$ cat config.mk
export PLATFORM = asap7
export DESIGN_NAME = dmem_arbiter
export DESIGN_NICKNAME = d
export VERILOG_FILES = /design/src/rtl/dmem_arb_pkg.sv /design/src/rtl/dmem_arb_sat_counter.sv /design/src/rtl/dmem_arbiter.sv
export SDC_FILE = /design/constraint.sdc
export NUM_CORES = 1
export LEC_CHECK = 0
export BUFFER_PORTS_ARGS = -buffer_cell BUFx2_ASAP7_75t_R
export CAP_MARGIN = 25
export CORE_MARGIN = 2
export CORE_UTILIZATION = 45
export CORNER = TC
export DETAILED_ROUTE_END_ITERATION = 10
export GPL_TIMING_DRIVEN = 1
export PLACE_DENSITY = 0.88
export SYNTH_ARGS = -nofsm -noshare
export SYNTH_HDL_FRONTEND = slang
export SYNTH_SLANG_ARGS = --single-unit
$ cat constraint.sdc
# times in ps, capacitances in fF
create_clock -name CLK -period 470 [get_ports CLK]
set_input_delay 47 -clock CLK [delete_from_list [all_inputs] [get_ports CLK]]
set_output_delay 47 -clock CLK [all_outputs]
set_load 2 [all_outputs]
$ cat src/rtl/dmem_arb_pkg.sv
// rtl/dmem_arb_pkg.sv - shared types, widths and saturating helper for the data-memory arbiter
package dmem_arb_pkg;

    typedef enum logic {
        IDLE = 1'b0,
        ACK  = 1'b1
    } arb_state_t;

    localparam int STAT_W = 16;

    function automatic logic [STAT_W-1:0] sat_inc(input logic [STAT_W-1:0] value,
                                                  input logic [STAT_W-1:0] max);
        return (value >= max) ? max : value + 1'b1;
    endfunction

endpackage

$ cat src/rtl/dmem_arb_sat_counter.sv
// rtl/dmem_arb_sat_counter.sv - enabled saturating event counter, cleared by reset
module dmem_arb_sat_counter
    import dmem_arb_pkg::*;
(
    input  logic              clk,
    input  logic              rst_n,
    input  logic              en,
    output logic [STAT_W-1:0] count
);

    always_ff @(posedge clk or negedge rst_n) begin
        if (!rst_n) begin
            count <= '0;
        end else if (en) begin
            count <= sat_inc(count, '1);
        end
    end

endmodule

$ cat src/rtl/dmem_arbiter.sv
// rtl/dmem_arbiter.sv - CPU-priority data RAM arbiter with host starvation guard
// Optional statistics outputs enabled by DMEM_ARB_STATS_EN.
module dmem_arbiter
    import dmem_arb_pkg::*;
#(
    parameter int ADDR_W     = 10,
    parameter int DATA_W     = 32,
    parameter int STARVE_MAX = 8
) (
    input  logic              CLK,
    input  logic              RSTn,
    input  logic              cpu_d_r,
    input  logic              cpu_d_w,
    input  logic [ADDR_W-1:0] cpu_daddr,
    input  logic [DATA_W-1:0] cpu_ddata_w,
    output logic [DATA_W-1:0] cpu_ddata_r,
    output logic              cpu_stall,
    input  logic              host_req,
    input  logic              host_we,
    input  logic [ADDR_W-1:0] host_addr,
    input  logic [DATA_W-1:0] host_wdata,
    output logic              host_ack,
    output logic [DATA_W-1:0] host_rdata,
    output logic              mem_MemRead,
    output logic              mem_MemWrite,
    output logic [ADDR_W-1:0] mem_address,
    output logic [DATA_W-1:0] mem_write_data,
    input  logic [DATA_W-1:0] mem_read_data
`ifdef DMEM_ARB_STATS_EN
    ,
    output logic [STAT_W-1:0] stat_host_grants,
    output logic [STAT_W-1:0] stat_forced_stalls
`endif
);

    arb_state_t state, state_next;
    logic [7:0] starve;
    logic       cpu_busy;
    logic       grant;
    logic       mem_rd, mem_wr, stall_raw;

    assign cpu_busy    = cpu_d_r | cpu_d_w;
    assign grant       = (state == IDLE) && host_req && (!cpu_busy || starve == 8'(STARVE_MAX));
    assign cpu_ddata_r = mem_read_data;

    always_ff @(posedge CLK or negedge RSTn) begin
        if (!RSTn) begin
            state      <= IDLE;
            starve     <= '0;
            host_rdata <= '0;
        end else begin
            state <= state_next;
            if (grant) begin
                starve <= '0;
                if (!host_we) begin
                    host_rdata <= mem_read_data;
                end
            end else if (state == IDLE) begin
                if (!host_req) begin
                    starve <= '0;
                end else if (cpu_busy) begin
                    starve <= 8'(sat_inc(STAT_W'(starve), STAT_W'(STARVE_MAX)));
                end
            end
        end
    end

    always_comb begin
        state_next = state;
        host_ack   = 1'b0;
        case (state)
            IDLE: if (grant) state_next = ACK;
            ACK: begin
                host_ack   = 1'b1;
                state_next = IDLE;
            end
            default: state_next = IDLE;
        endcase
    end

    // Enables are gated by RSTn so a write granted during reset never reaches the RAM.
    always_comb begin
        mem_address    = cpu_daddr;
        mem_write_data = cpu_ddata_w;
        mem_rd         = cpu_d_r;
        mem_wr         = cpu_d_w;
        stall_raw      = 1'b0;
        if (grant) begin
            mem_address    = host_addr;
            mem_write_data = host_wdata;
            mem_rd         = !host_we;
            mem_wr         = host_we;
            stall_raw      = cpu_busy;
        end
        mem_MemRead  = mem_rd & RSTn;
        mem_MemWrite = mem_wr & RSTn;
        cpu_stall    = stall_raw & RSTn;
    end

`ifdef DMEM_ARB_STATS_EN
    dmem_arb_sat_counter u_grants (
        .clk   (CLK),
        .rst_n (RSTn),
        .en    (grant),
        .count (stat_host_grants)
    );

    dmem_arb_sat_counter u_forced (
        .clk   (CLK),
        .rst_n (RSTn),
        .en    (grant & cpu_busy),
        .count (stat_forced_stalls)
    );
`endif

endmodule

After elaboration in Yosys (flattened, before gate mapping)
Cells that the tools add are included.
{"block": "word_totals", "ff_bits": 41, "inputBits": 122}
{"block": "classes", "n_lt_le_gt_ge": 1, "bitwise_logic": 6, "eq_ne": 3, "mux": 13, "reduce_logical": 7, "add_sub_neg": 1}
{"cell": "8-bit 2-to-1 mux", "n": 5}
{"cell": "32-bit 2-to-1 mux", "n": 1}
{"cell": "10-bit 2-to-1 mux", "n": 1}
{"cell": "8-bit by 1-bit adder with 8-bit output, second input constant", "n": 1}
{"cell": "8-bit by 4-bit == test with 1-bit output, second input constant", "n": 1}
{"cell": "8-bit by 4-bit >= comparator with 1-bit output, second input constant", "n": 1}
{"cell": "1-bit 2-to-1 mux", "n": 5}
{"cell": "2-bit AND reduction", "n": 2}
{"cell": "1-bit AND", "n": 3}
{"cell": "3-bit by 1-bit != test with 1-bit output, second input constant", "n": 1}
{"cell": "1-bit logical AND", "n": 2}
{"cell": "1-bit logical NOT", "n": 2}
{"cell": "2-bit by 1-bit != test with 1-bit output, second input constant", "n": 1}
{"cell": "1-bit inverter", "n": 2}
{"cell": "1-bit case mux with 2 select lines", "n": 1}
{"cell": "1-bit logical OR", "n": 1}
{"cell": "1-bit OR", "n": 1}

Depth between registers and ports, before layout
Gate-level depths: netlist (run 1).
{"block": "logic_depth", "depth_word": 6, "ltp_mapped": 5, "ltp_nobuf": 4}

Worst setup path after synthesis (run 1)
OpenSTA, ideal clock, no wires.
{"block": "synth_timing", "kind": "register to output", "startpoint": "register starve[0]", "endpoint": "output mem_write_data[1]", "t_required_ps": 423.0, "n_path_buf": 1, "path_slack_ps": 201.3, "path_stages_with_launch": 6, "arrival_time_ps": 221.7, "cell_sequence": "DFFASRHQNx1 NAND2x1 OA31x2 NOR2x2 BUFx6f AO21x2"}
{"block": "synth_via", "elab_chain_len": 4}
{"item": "start: declaration", "line_no": "dmem_arbiter.sv:37", "source": "logic [7:0] starve;"}
{"item": "start signal: assignment", "line_no": "dmem_arbiter.sv:62", "source": "starve <= 8'(sat_inc(STAT_W'(starve), STAT_W'(STARVE_MAX)));"}
{"item": "8-bit by 4-bit == test with 1-bit output", "line_no": "dmem_arbiter.sv:43", "source": "assign grant = (state == IDLE) && host_req && (!cpu_busy || starve == 8'(STARVE_MAX));"}
{"item": "1-bit logical OR", "line_no": "dmem_arbiter.sv:43"}
{"item": "1-bit logical AND", "line_no": "dmem_arbiter.sv:43"}
{"item": "32-bit 2-to-1 mux", "line_no": "dmem_arbiter.sv:88", "source": "if (grant) begin"}
{"item": "end: declaration", "line_no": "dmem_arbiter.sv:27", "source": "output logic [DATA_W-1:0] mem_write_data,"}
No other way between the ends.

Final worst setup path (run 1)
{"block": "layout_timing", "startpoint": "register state", "endpoint": "output mem_write_data[7]"}
{"block": "layout_via", "elab_chain_len": 4}
{"item": "start: declaration", "line_no": "dmem_arbiter.sv:36", "source": "arb_state_t state, state_next;"}
{"item": "start signal: assignment", "line_no": "dmem_arbiter.sv:52", "source": "state <= state_next;"}
{"item": "1-bit inverter"}
{"item": "1-bit logical AND (2 in a row)", "line_no": "dmem_arbiter.sv:43"}
{"item": "32-bit 2-to-1 mux", "line_no": "dmem_arbiter.sv:88"}
No other way between the ends.

==> impl_results.md, run 1 <==
- DIE WIDTH: about 13 µm
- Status: complete, no violations
- Vias in the first global route: 3617
- ANT nets after route: 0
- Lkg Pwr: 38.7 nW
- Synthesized area: approximately 37 µm²
- Main synth FF type: DFFASRHQNx1
- Clk buf depth: 2
- Post-DP HPWL: roughly 1100 µm
- Sequential-to-total area share from yosys stat: 0.376
- Crit path DAT: 357 ps
- Share of layout cells above drive strength 1: 0.563
- Final nets: ~660
- CTS buffer count: 5
- Worst EP required: 423 ps
- Dominant cell type by area after synthesis: DFFASRHQNx1
- DR vias: between 3000 and 4000
- Core Area: ~80 µm²
- Gr usage total: 0.0882
- Setup Viol. Count Final: 0
- Internal power: about 180 µW
- Crit-path max FO: between 40 and 50
- Syn Area/Cell: approximately 0.12 µm²
- Crit. End Element: output port
- Drc violations: 0
- DP Area: 53.3 µm²
- ANT cells: 0
- Global-route wire length before repair: 1920 µm
- Worst-skew pair later-pin latency: roughly 51 ps
- Hold Path Depth: 2
- Area contributors post-synth: DFFASRHQNx1, AO21x1, OA21x2, AND3x1, BUFx2
- Critical Path Source Type: flop
- Max cap viols: 0
- Pin count of the biggest net entering global routing: between 40 and 50
- Drt total wl: between 1000 and 1500 µm
- Slew headroom: 0.466
- Ys async rst share: 1.00
- Reg2reg path depth: 5
- Switching pwr: just over 100 µW
- Sw frac: 0.369
- Area of the multi-input gates: approximately 17 µm²
- Finished Cell Area: roughly 54 µm²
- Worst setup margin: roughly 66 ps
- H-tree depth: 2
- Cts hold-fix bufs: 0
- Comb pwr share: 0.477
- CTS tree: done
- Die height: ~13 µm
- Port Buffers: between 200 and 250
- Via density: around 6.3
- Endpoints failing hold: 0
- RSZ-0062 raised after global routing: false
- Post-route minimum period: just over 400 ps
- Setup TNS: 0 ps
- Post_cts resized: 0
- Total die area: approximately 170 µm²
- Worst slew pin tran: 171 ps
- I/O Pins: about 230
- Clk slew on worst S/H paths: about 36 ps
- WL/cell: around 2.2 µm
- Sink Count: 37
- Clock Skew: about 2.9 ps
- Setup repair bufs after CTS: 0
- Peak supply drop: about 1.3 mV
- Sequential share of power: 0.363
- First DRT Iteration DRCs: 79
- Max Freq: around 2500 MHz
- Dpl ws: between 100 and 150 ps
- Seq cells post-synth: 37
- Gr ovfl total: 0
- Fillers: just under 500
- FP Rows: 33
- Synth top area share: 0.376
- Clock Tree Root: BUFx2
- Register area: between 10 and 15 µm²
- Initial Utilization: 0.465
- Max Slew Vio Count: 0
- Clock power frac: 0.161
- Final worst-path cycle share: 0.859
- Synthesis-to-finish area growth: 44.3%
- Yosys warns: 1
- Critical setup path kind: reg -> out
- DRT Pass-1 Iters: 4
- Final GP Congestion: approximately 0.56
- Hold Path Class: in -> reg
- Post-Synthesis Cells: 310
- Cell variety after synth: 23
- Pwr/cell area: around 5200 nW/µm²
==> final cells by class <==
class                      count  area share
timing repair buffer         234       0.319
tie                           37      0.0300
tap                           66      0.0357
sequential                    37       0.260
clock buffer                   6     0.00812
inverter                      40      0.0325
clock inverter                 1     0.00189
multi-input combinational    178       0.313
==> critical path: stages, from the launching register on <==
cell and delay (ps):
DFFASRHQNx1 83, NAND2x1 27, BUFx6f 40, NOR2x2 73, AO21x2 47, BUFx2 23
==> cell usage after synthesis (2+ instances only) <==
cell type and count:
AND3x1 35, AO21x1 75, AO21x2 4, AOI211x1 2
BUFx2 34, BUFx3 12, BUFx6f 7, DFFASRHQNx1 37
INVx1 40, NAND2x1 3, OA21x2 48, OR3x1 2
==> power groups by stage <==
stage | clock network [mW] | registers [mW] | logic [mW]
detailed placement | 0 | 0.105 | 0.135
finish | 0.0453 | 0.102 | 0.134
CTS | 0.0454 | 0.102 | 0.136
floorplan | 0 | 0.104 | 0.0817
global route | 0.0486 | 0.103 | 0.141
global placement | 0 | 0.104 | 0.134
==> stage by stage <==
stage / util / total power, mW / std cells / hold slack (ps)
floorplan: - / 0.185 / 346 / 25.8
global placement: 0.664 / 0.238 / 592 / 69.7
detailed placement: 0.664 / 0.240 / 592 / 69.6
CTS: 0.670 / 0.283 / 599 / 10.4
global route: 0.670 / 0.293 / 599 / 6.46
finish: 0.670 / 0.281 / 599 / 10.8
==> final timing paths <==
kind                                   startpoint                 to  slack, ps
worst max-delay path                        state  mem_write_data[7]         66
worst max register to register              state     host_rdata[10]         87
max in group asynchronous                    RSTn          starve[2]        412
worst min-delay path            mem_read_data[10]     host_rdata[10]         11
worst min register to register     host_rdata[19]     host_rdata[19]         68
min in group asynchronous                    RSTn     host_rdata[22]         19
==> flip-flops by register name, summed over array words and instances (netlist names) <==
name and cells:
host_rdata 32, starve 4, state 1
==> logic make-up (layout without fill, tap and decap cells) <==
logic type             Yosys count  after routing  share of synthesized area
AO/OA/AOI/OAI                  132            132                      0.340
buffers and inverters           94            281                      0.172
flip-flops                      37             37                      0.376
other                            1             37                    0.00117
AND/OR/NAND/NOR                 46             46                      0.111
==> cell usage in the layout, fill, tap and decap left out, types with 2 or more instances in the layout <==
master	n
OR3x1	2
AOI211x1	2
INVx1	40
AO21x2	4
BUFx3	2
DFFASRHQNx1	37
OA21x2	48
NAND2x1	3
AO21x1	75
TIEHIx1	37
BUFx2	237
AND3x1	35
==> per-layer routing <==
metal,up-vias,share of wire,track usage,wire length [µm]
M4,114,0.20,0.0757,268
M5,0,0.10,0.0476,136
M3,344,0.39,0.155,521
M2,1875,0.30,0.162,397
M7,-,0,0,0
M1,1419,-,-,-
M6,0,0,0,0
No activity file was read; power rests on OpenSTA's default activity.
==> inputs of run 2 (changes only) <==
--- a/config.mk
+++ b/config.mk
@@ -12,7 +12,7 @@
 export CORNER = TC
 export DETAILED_ROUTE_END_ITERATION = 10
 export GPL_TIMING_DRIVEN = 1
-export PLACE_DENSITY = 0.88
+export PLACE_DENSITY_LB_ADDON = 0.05
 export SYNTH_ARGS = -nofsm -noshare
 export SYNTH_HDL_FRONTEND = slang
 export SYNTH_SLANG_ARGS = --single-unit
==> impl_results.md, run 2 (synthesized netlist as in run 1, its figures left out) <==
- Biggest regs: host_rdata x32, starve x4, state x1
- CP startpoint: state
- Crit-path cells: NAND2x1, BUFx3, OA21x2, AO21x1, BUFx2
- Clock power frac: 0.178 (+0.017)
- CP endpoint: mem_address[0]
- Fillers: 520 (+8.1%)
- Cts hold-fix bufs: 0 (unchanged)
- H-tree depth: 2 (unchanged)
- ANT nets after route: 0 (unchanged)
- Port Buffers: 231 (unchanged)
- WL/cell: 2.22 µm (+0.21%)
- Status: complete, no violations
- Worst slew pin tran: 170 ps (-0.322 ps)
- Peak supply drop: 1.28 mV (-4.1%)
- Vias in the first global route: 3540 (-2.1%)
- DIE WIDTH: 13.1 µm (unchanged)
- Comb pwr share: 0.466 (-0.011)
- Gr usage total: 0.0896 (+0.00138)
- Die height: 13.1 µm (unchanged)
- Pin count of the biggest net entering global routing: 45 (-8.2%)
- Sw frac: 0.356 (-0.0129)
- Slew headroom: 0.467 (+0.00101)
- Register with the most flip-flops: host_rdata
- DR vias: 3669 (-2.2%)
- ANT cells: 0 (unchanged)
- Lkg Pwr: 38.8 nW (+0.22%)
- Core Area: 80.4 µm² (unchanged)
- M4 usage: 0.0611 (-0.0146)
- Drt total wl: 1330 µm (+0.38%)
- Clk slew on worst S/H paths: 34 ps (-2 ps)
- WL M2: 423 µm (+6.5%)
- M4 wire len: 229 µm (-15%)
- Sequential share of power: 0.356 (-0.007)
- Post-route minimum period: 388 ps (-15.3 ps)
- RSZ-0062 raised after global routing: false
- Worst R2R Start: starve[0]
- Most frequent cells in the layout: BUFx2, AO21x1, OA21x2
- Critical Path Max Stage Delay: 83 ps (about the same)
- Max cap viols: 0 (unchanged)
- Final GP Congestion: 0.562 (+1.2%)
- Crit-path max FO: 42 (-13%)
- Setup repair bufs after CTS: 0 (unchanged)
- Switching pwr: 102 µW (-2.0%)
- Power Total: 286 µW (+1.5%)
- Endpoints failing hold: 0 (unchanged)
- Critical Path Source Type: flop
- Pwr/cell area: 5300 nW/µm² (+1.3%)
- Final worst-path cycle share: 0.826 (-0.0326)
- Max Freq: 2580 MHz (+4.0%)
- Crit path max-delay family: buffers and inverters
- Commonest non-fill, non-tap cell in the layout: BUFx2
- M3 usage: 0.163 (+0.00737)
- Final nets: 655 (unchanged)
- First DRT Iteration DRCs: 45 (-43%)
- Worst R2R End: host_rdata[10]
- GR Util M2: 0.171 (+0.00941)
- Max Slew Vio Count: 0 (unchanged)
- Clock Skew: 4.28 ps (+1.41 ps)
- CTS tree: done
- Internal power: 184 µW (+3.6%)
- Synthesis-to-finish area growth: 44.5%
- Post-DP HPWL: 1130 µm (-0.27%)
- Clock Tree Root: BUFx2
- Post_cts resized: 0 (unchanged)
- DRT Pass-1 Iters: 2 (-2)
- Setup TNS: 0 ps (unchanged)
- Worst-skew pair later-pin latency: 51 ps (about the same)
- Initial Utilization: 0.465 (unchanged)
- Crit path DAT: 341 ps (-15 ps)
- Worst Path Buf+Inv: 2 (unchanged)
- Hold Path Class: in -> reg
- Max FFs per register: 32 (unchanged)
- Via density: 6.12 (-2.4%)
- CTS buffer count: 5 (unchanged)
- R2r setup slk: 135 ps (+47 ps)
- Crit. End Element: output port
- Cell depth of the worst setup path: 5 (unchanged)
- Critical setup path kind: reg -> out
- Setup Viol. Count Final: 0 (unchanged)
- M3 wire length: 523 µm (+0.38%)
- Reg2reg path depth: 4 (-1)
- Clk buf depth: 2 (unchanged)
- Sink Count: 37 (unchanged)
- Gr ovfl total: 0 (unchanged)
- Worst EP required: 423 ps (about the same)
- Busiest grt layer: M2
- Drc violations: 0 (unchanged)
- I/O Pins: 232 (unchanged)
- Share of layout cells above drive strength 1: 0.564 (+0.000819)
- Global-route wire length before repair: 1930 µm (+0.84%)
- FP Rows: 33 (unchanged)
- Slowest CP cell: DFFASRHQNx1
- Total die area: 172 µm² (unchanged)
-- run 2: changes by cell type in the layout (fill, tap and decap cells not counted) --
cell	previous run	this run
BUFx8	0	1
BUFx6f	1	0
INVx5	1	0
BUFx3	2	3
INVx3	0	1
-- run 2: worst min-delay path by stage --
stage / to / depth (start not counted) / from
finish: host_rdata[10] / 2 / mem_read_data[10]
CTS: host_rdata[10] / 2 / mem_read_data[10]
detailed placement: host_rdata[9] / 2 / host_rdata[9]
global placement: host_rdata[3] / 2 / host_rdata[3]
global route: host_rdata[10] / 2 / mem_read_data[10]
floorplan: host_rdata[0] / 0 / RSTn
-- run 2: metrics by stage --
step	std cells	utilization	hold slack [ps]	setup WS [ps]	instance area (µm²)
after floorplan	346	-	25.8	201	38.9
after global placement	592	0.663	69.7	142	53.3
after detailed placement	592	0.663	69.8	138	53.3
after CTS	600	0.671	12.7	81.8	53.9
after global routing	600	0.671	9.56	65.3	53.9
final	600	0.671	13.2	81.7	53.9
-- run 2: power groups by stage --
stage / Combinational, mW / Clock, mW / Sequential (mW)
final: 0.133 / 0.0509 / 0.102
after global routing: 0.141 / 0.0545 / 0.103
after CTS: 0.135 / 0.0514 / 0.102
after detailed placement: 0.135 / 0 / 0.104
after global placement: 0.134 / 0 / 0.104
after floorplan: 0.0817 / 0 / 0.104
-- run 2: final cells by class --
class	instances	area (µm²)	area share
Inverter	40	1.75	0.0324
Timing Repair Buffer	234	17.1	0.317
Clock inverter	1	0.0729	0.00135
Clock buffer	7	0.612	0.0114
Tie cell	37	1.62	0.0300
Sequential cell	37	14.0	0.260
Multi-Input combinational cell	178	16.8	0.312
Tap cell	66	1.92	0.0357
-- run 2: per-layer routing --
metal	share of wire	vias to the layer above
M6	0	0
M7	0	-
M4	0.17	124
M5	0.12	0
M3	0.39	351
M2	0.32	1774
M1	-	1420
==> inputs of run 3 (changes only) <==
--- a/config.mk
+++ b/config.mk
@@ -8,7 +8,7 @@
 export BUFFER_PORTS_ARGS = -buffer_cell BUFx2_ASAP7_75t_R
 export CAP_MARGIN = 25
 export CORE_MARGIN = 2
-export CORE_UTILIZATION = 45
+export CORE_UTILIZATION = 42
 export CORNER = TC
 export DETAILED_ROUTE_END_ITERATION = 10
 export GPL_TIMING_DRIVEN = 1
==> constraint.sdc (replaced) <==
# times in ps, capacitances in fF
create_clock -name CLK -period 400 [get_ports CLK]
set_input_delay 40 -clock CLK [delete_from_list [all_inputs] [get_ports CLK]]
set_output_delay 40 -clock CLK [all_outputs]
set_load 2 [all_outputs]
==> impl_results.md, run 3 (synthesized netlist as in run 1, its figures left out) <==
- Vias in the first global route: 3526 (-0.40%)
- I/O Pins: 232 (unchanged)
- Crit-path max FO: 43 (+2.4%)
- Final nets: 658 (+0.46%)
- Share of layout cells above drive strength 1: 0.566 (+0.00244)
- Post-route minimum period: approximately 380 ps
- Initial Utilization: 0.435 (-0.0293)
- Clk slew on worst S/H paths: 35 ps (about the same)
- Biggest regs: host_rdata x32, starve x4, state x1
- Slowest CP cell: DFFASRHQNx1
- DP Area: 53.5 µm² (+0.44%)
- Sink Count: 37 (unchanged)
- Drt total wl: 1350 µm (+1.9%)
- Worst R2R Start: state
- Status: complete, no violations
- Hold Path Class: in -> reg
- Slew headroom: 0.524 (+0.0562)
- Register with the most flip-flops: host_rdata
- Core Area: 85.8 µm² (+6.7%)
- Worst Path Buf+Inv: 2 (unchanged)
- Commonest non-fill, non-tap cell in the layout: BUFx2
- Gr ovfl total: 0 (unchanged)
- CTS buffer count: 5 (unchanged)
- FP Rows: 34 (+3.0%)
- Post_cts resized: 0 (unchanged)
- Max Slew Vio Count: 0 (unchanged)
- DIE WIDTH: 13.4 µm (+2.4%)
- Drc violations: 0 (unchanged)
- DRT Pass-1 Iters: 3 (+1)
- Finished Cell Area: 54.4 µm² (+0.89%)
- Synthesis-to-finish area growth: 45.8%
- Clk buf depth: 2 (unchanged)
- Clock Skew: 4.04 ps (-0.240 ps)
- Endpoints failing hold: 0 (unchanged)
- Die height: 13.4 µm (+2.4%)
- Lkg Pwr: 39.4 nW (+1.6%)
- Setup TNS: 0 ps (unchanged)
- Worst-skew pair later-pin latency: 52 ps (about the same)
- Critical setup path kind: reg -> out
- Dpl ws: 81.9 ps (-55.7 ps)
- Gr usage total: 0.0864 (-0.00315)
- Crit-path cells: NAND2x1, OA31x2, BUFx3, OA21x2, AO21x1, BUFx2
- Most frequent cells in the layout: BUFx2, AO21x1, OA21x2
- Crit path DAT: 342 ps (about the same)
- Critical Path Source Type: flop
- Crit. End Element: output port
- Worst setup margin: 17.8 ps (-63.9 ps)
- H-tree depth: 2 (unchanged)
- Max cap viols: 0 (unchanged)
- Worst slew pin tran: 152 ps (-18.0 ps)
- RSZ-0062 raised after global routing: false
- WL/cell: 2.24 µm (+1.0%)
- Crit path max-delay family: compound AO/OA/AOI/OAI gates
- Max FFs per register: 32 (unchanged)
- Setup repair bufs after CTS: 0 (unchanged)
- Via density: 6.09 (-0.42%)
- Hold Path Origin: mem_read_data[10]
- First DRT Iteration DRCs: 56 (+24%)
- CP startpoint: starve[0]
- Post-DP HPWL: 1150 µm (+1.3%)
- Pwr/cell area: 6410 nW/µm² (+21%)
- ANT nets after route: 0 (unchanged)
- Max Freq: 2620 MHz
- Worst EP required: 360 ps (-63 ps)
- Clock Tree Root: BUFx2
- CTS tree: done
- Global-route wire length before repair: 1990 µm (+3.0%)
- Final GP Congestion: 0.555 (-1.3%)
- Port Buffers: 231 (unchanged)
- Pin count of the biggest net entering global routing: 45 (unchanged)
- ANT cells: 0 (unchanged)
- Total die area: 180 µm² (+4.9%)
- Critical Path Max Stage Delay: 83 ps (about the same)
- Peak supply drop: 1.61 mV (+26%)
- Final worst-path cycle share: 0.956
- Setup Viol. Count Final: 0 (unchanged)
- DR vias: 3684 (+0.41%)
-- run 3: per-layer routing --
layer | vias up | wire length [µm] | track usage | share of wire
M1 | 1426 | - | - | -
M2 | 1798 | 440 | 0.171 | 0.32
M3 | 337 | 524 | 0.145 | 0.39
M4 | 123 | 236 | 0.0617 | 0.17
M5 | 0 | 152 | 0.0542 | 0.11
M6 | 0 | 0 | 0 | 0
M7 | - | 0 | 0 | 0
-- run 3: cell type report --
type                    instances  area, µm²
well taps                      68       1.98
repair buffers                237       17.4
tie cells                      37       1.62
clock buffers                   7      0.773
flip-flops and latches         37       14.0
fillers                       516       31.3
clock inverters                 1     0.0875
inverters                      40       1.75
multi-input cells             178       16.8
-- run 3: power breakdown --
group / leakage [nW] / internal (mW) / switching (mW)
Sequential: 6.10 / 0.113 / 0.00688
Clock: 1.06 / 0.0348 / 0.0371
Combinational: 32.3 / 0.0795 / 0.0781
Total: 39.4 / 0.227 / 0.122
-- run 3: timing repair --
action	CTS	global route
endpoints found under the hold margin	17	0
hold buffers	1	0
endpoints found under the setup margin	0	0
-- run 3: stage by stage --
step	power, mW	utilization	std cells	hold WS (ps)
floorplan	0.218	-	346	18.8
global placement	0.281	0.624	596	54.5
detailed placement	0.282	0.624	596	55.4
CTS	0.352	0.635	605	3.33
global route	0.364	0.635	605	0.964
finish	0.349	0.635	605	4.97
-- run 3: worst paths after layout --
check / endpoint / slack, ps / depth (start not counted)
worst max-delay path: mem_address[4] / 18 / 6
worst min-delay path: host_rdata[10] / 5 / 2
worst max register to register: host_rdata[17] / 84 / 4
worst min register to register: host_rdata[2] / 68 / 2
max in group asynchronous: state / 305 / 3
min in group asynchronous: host_rdata[2] / 6 / 2
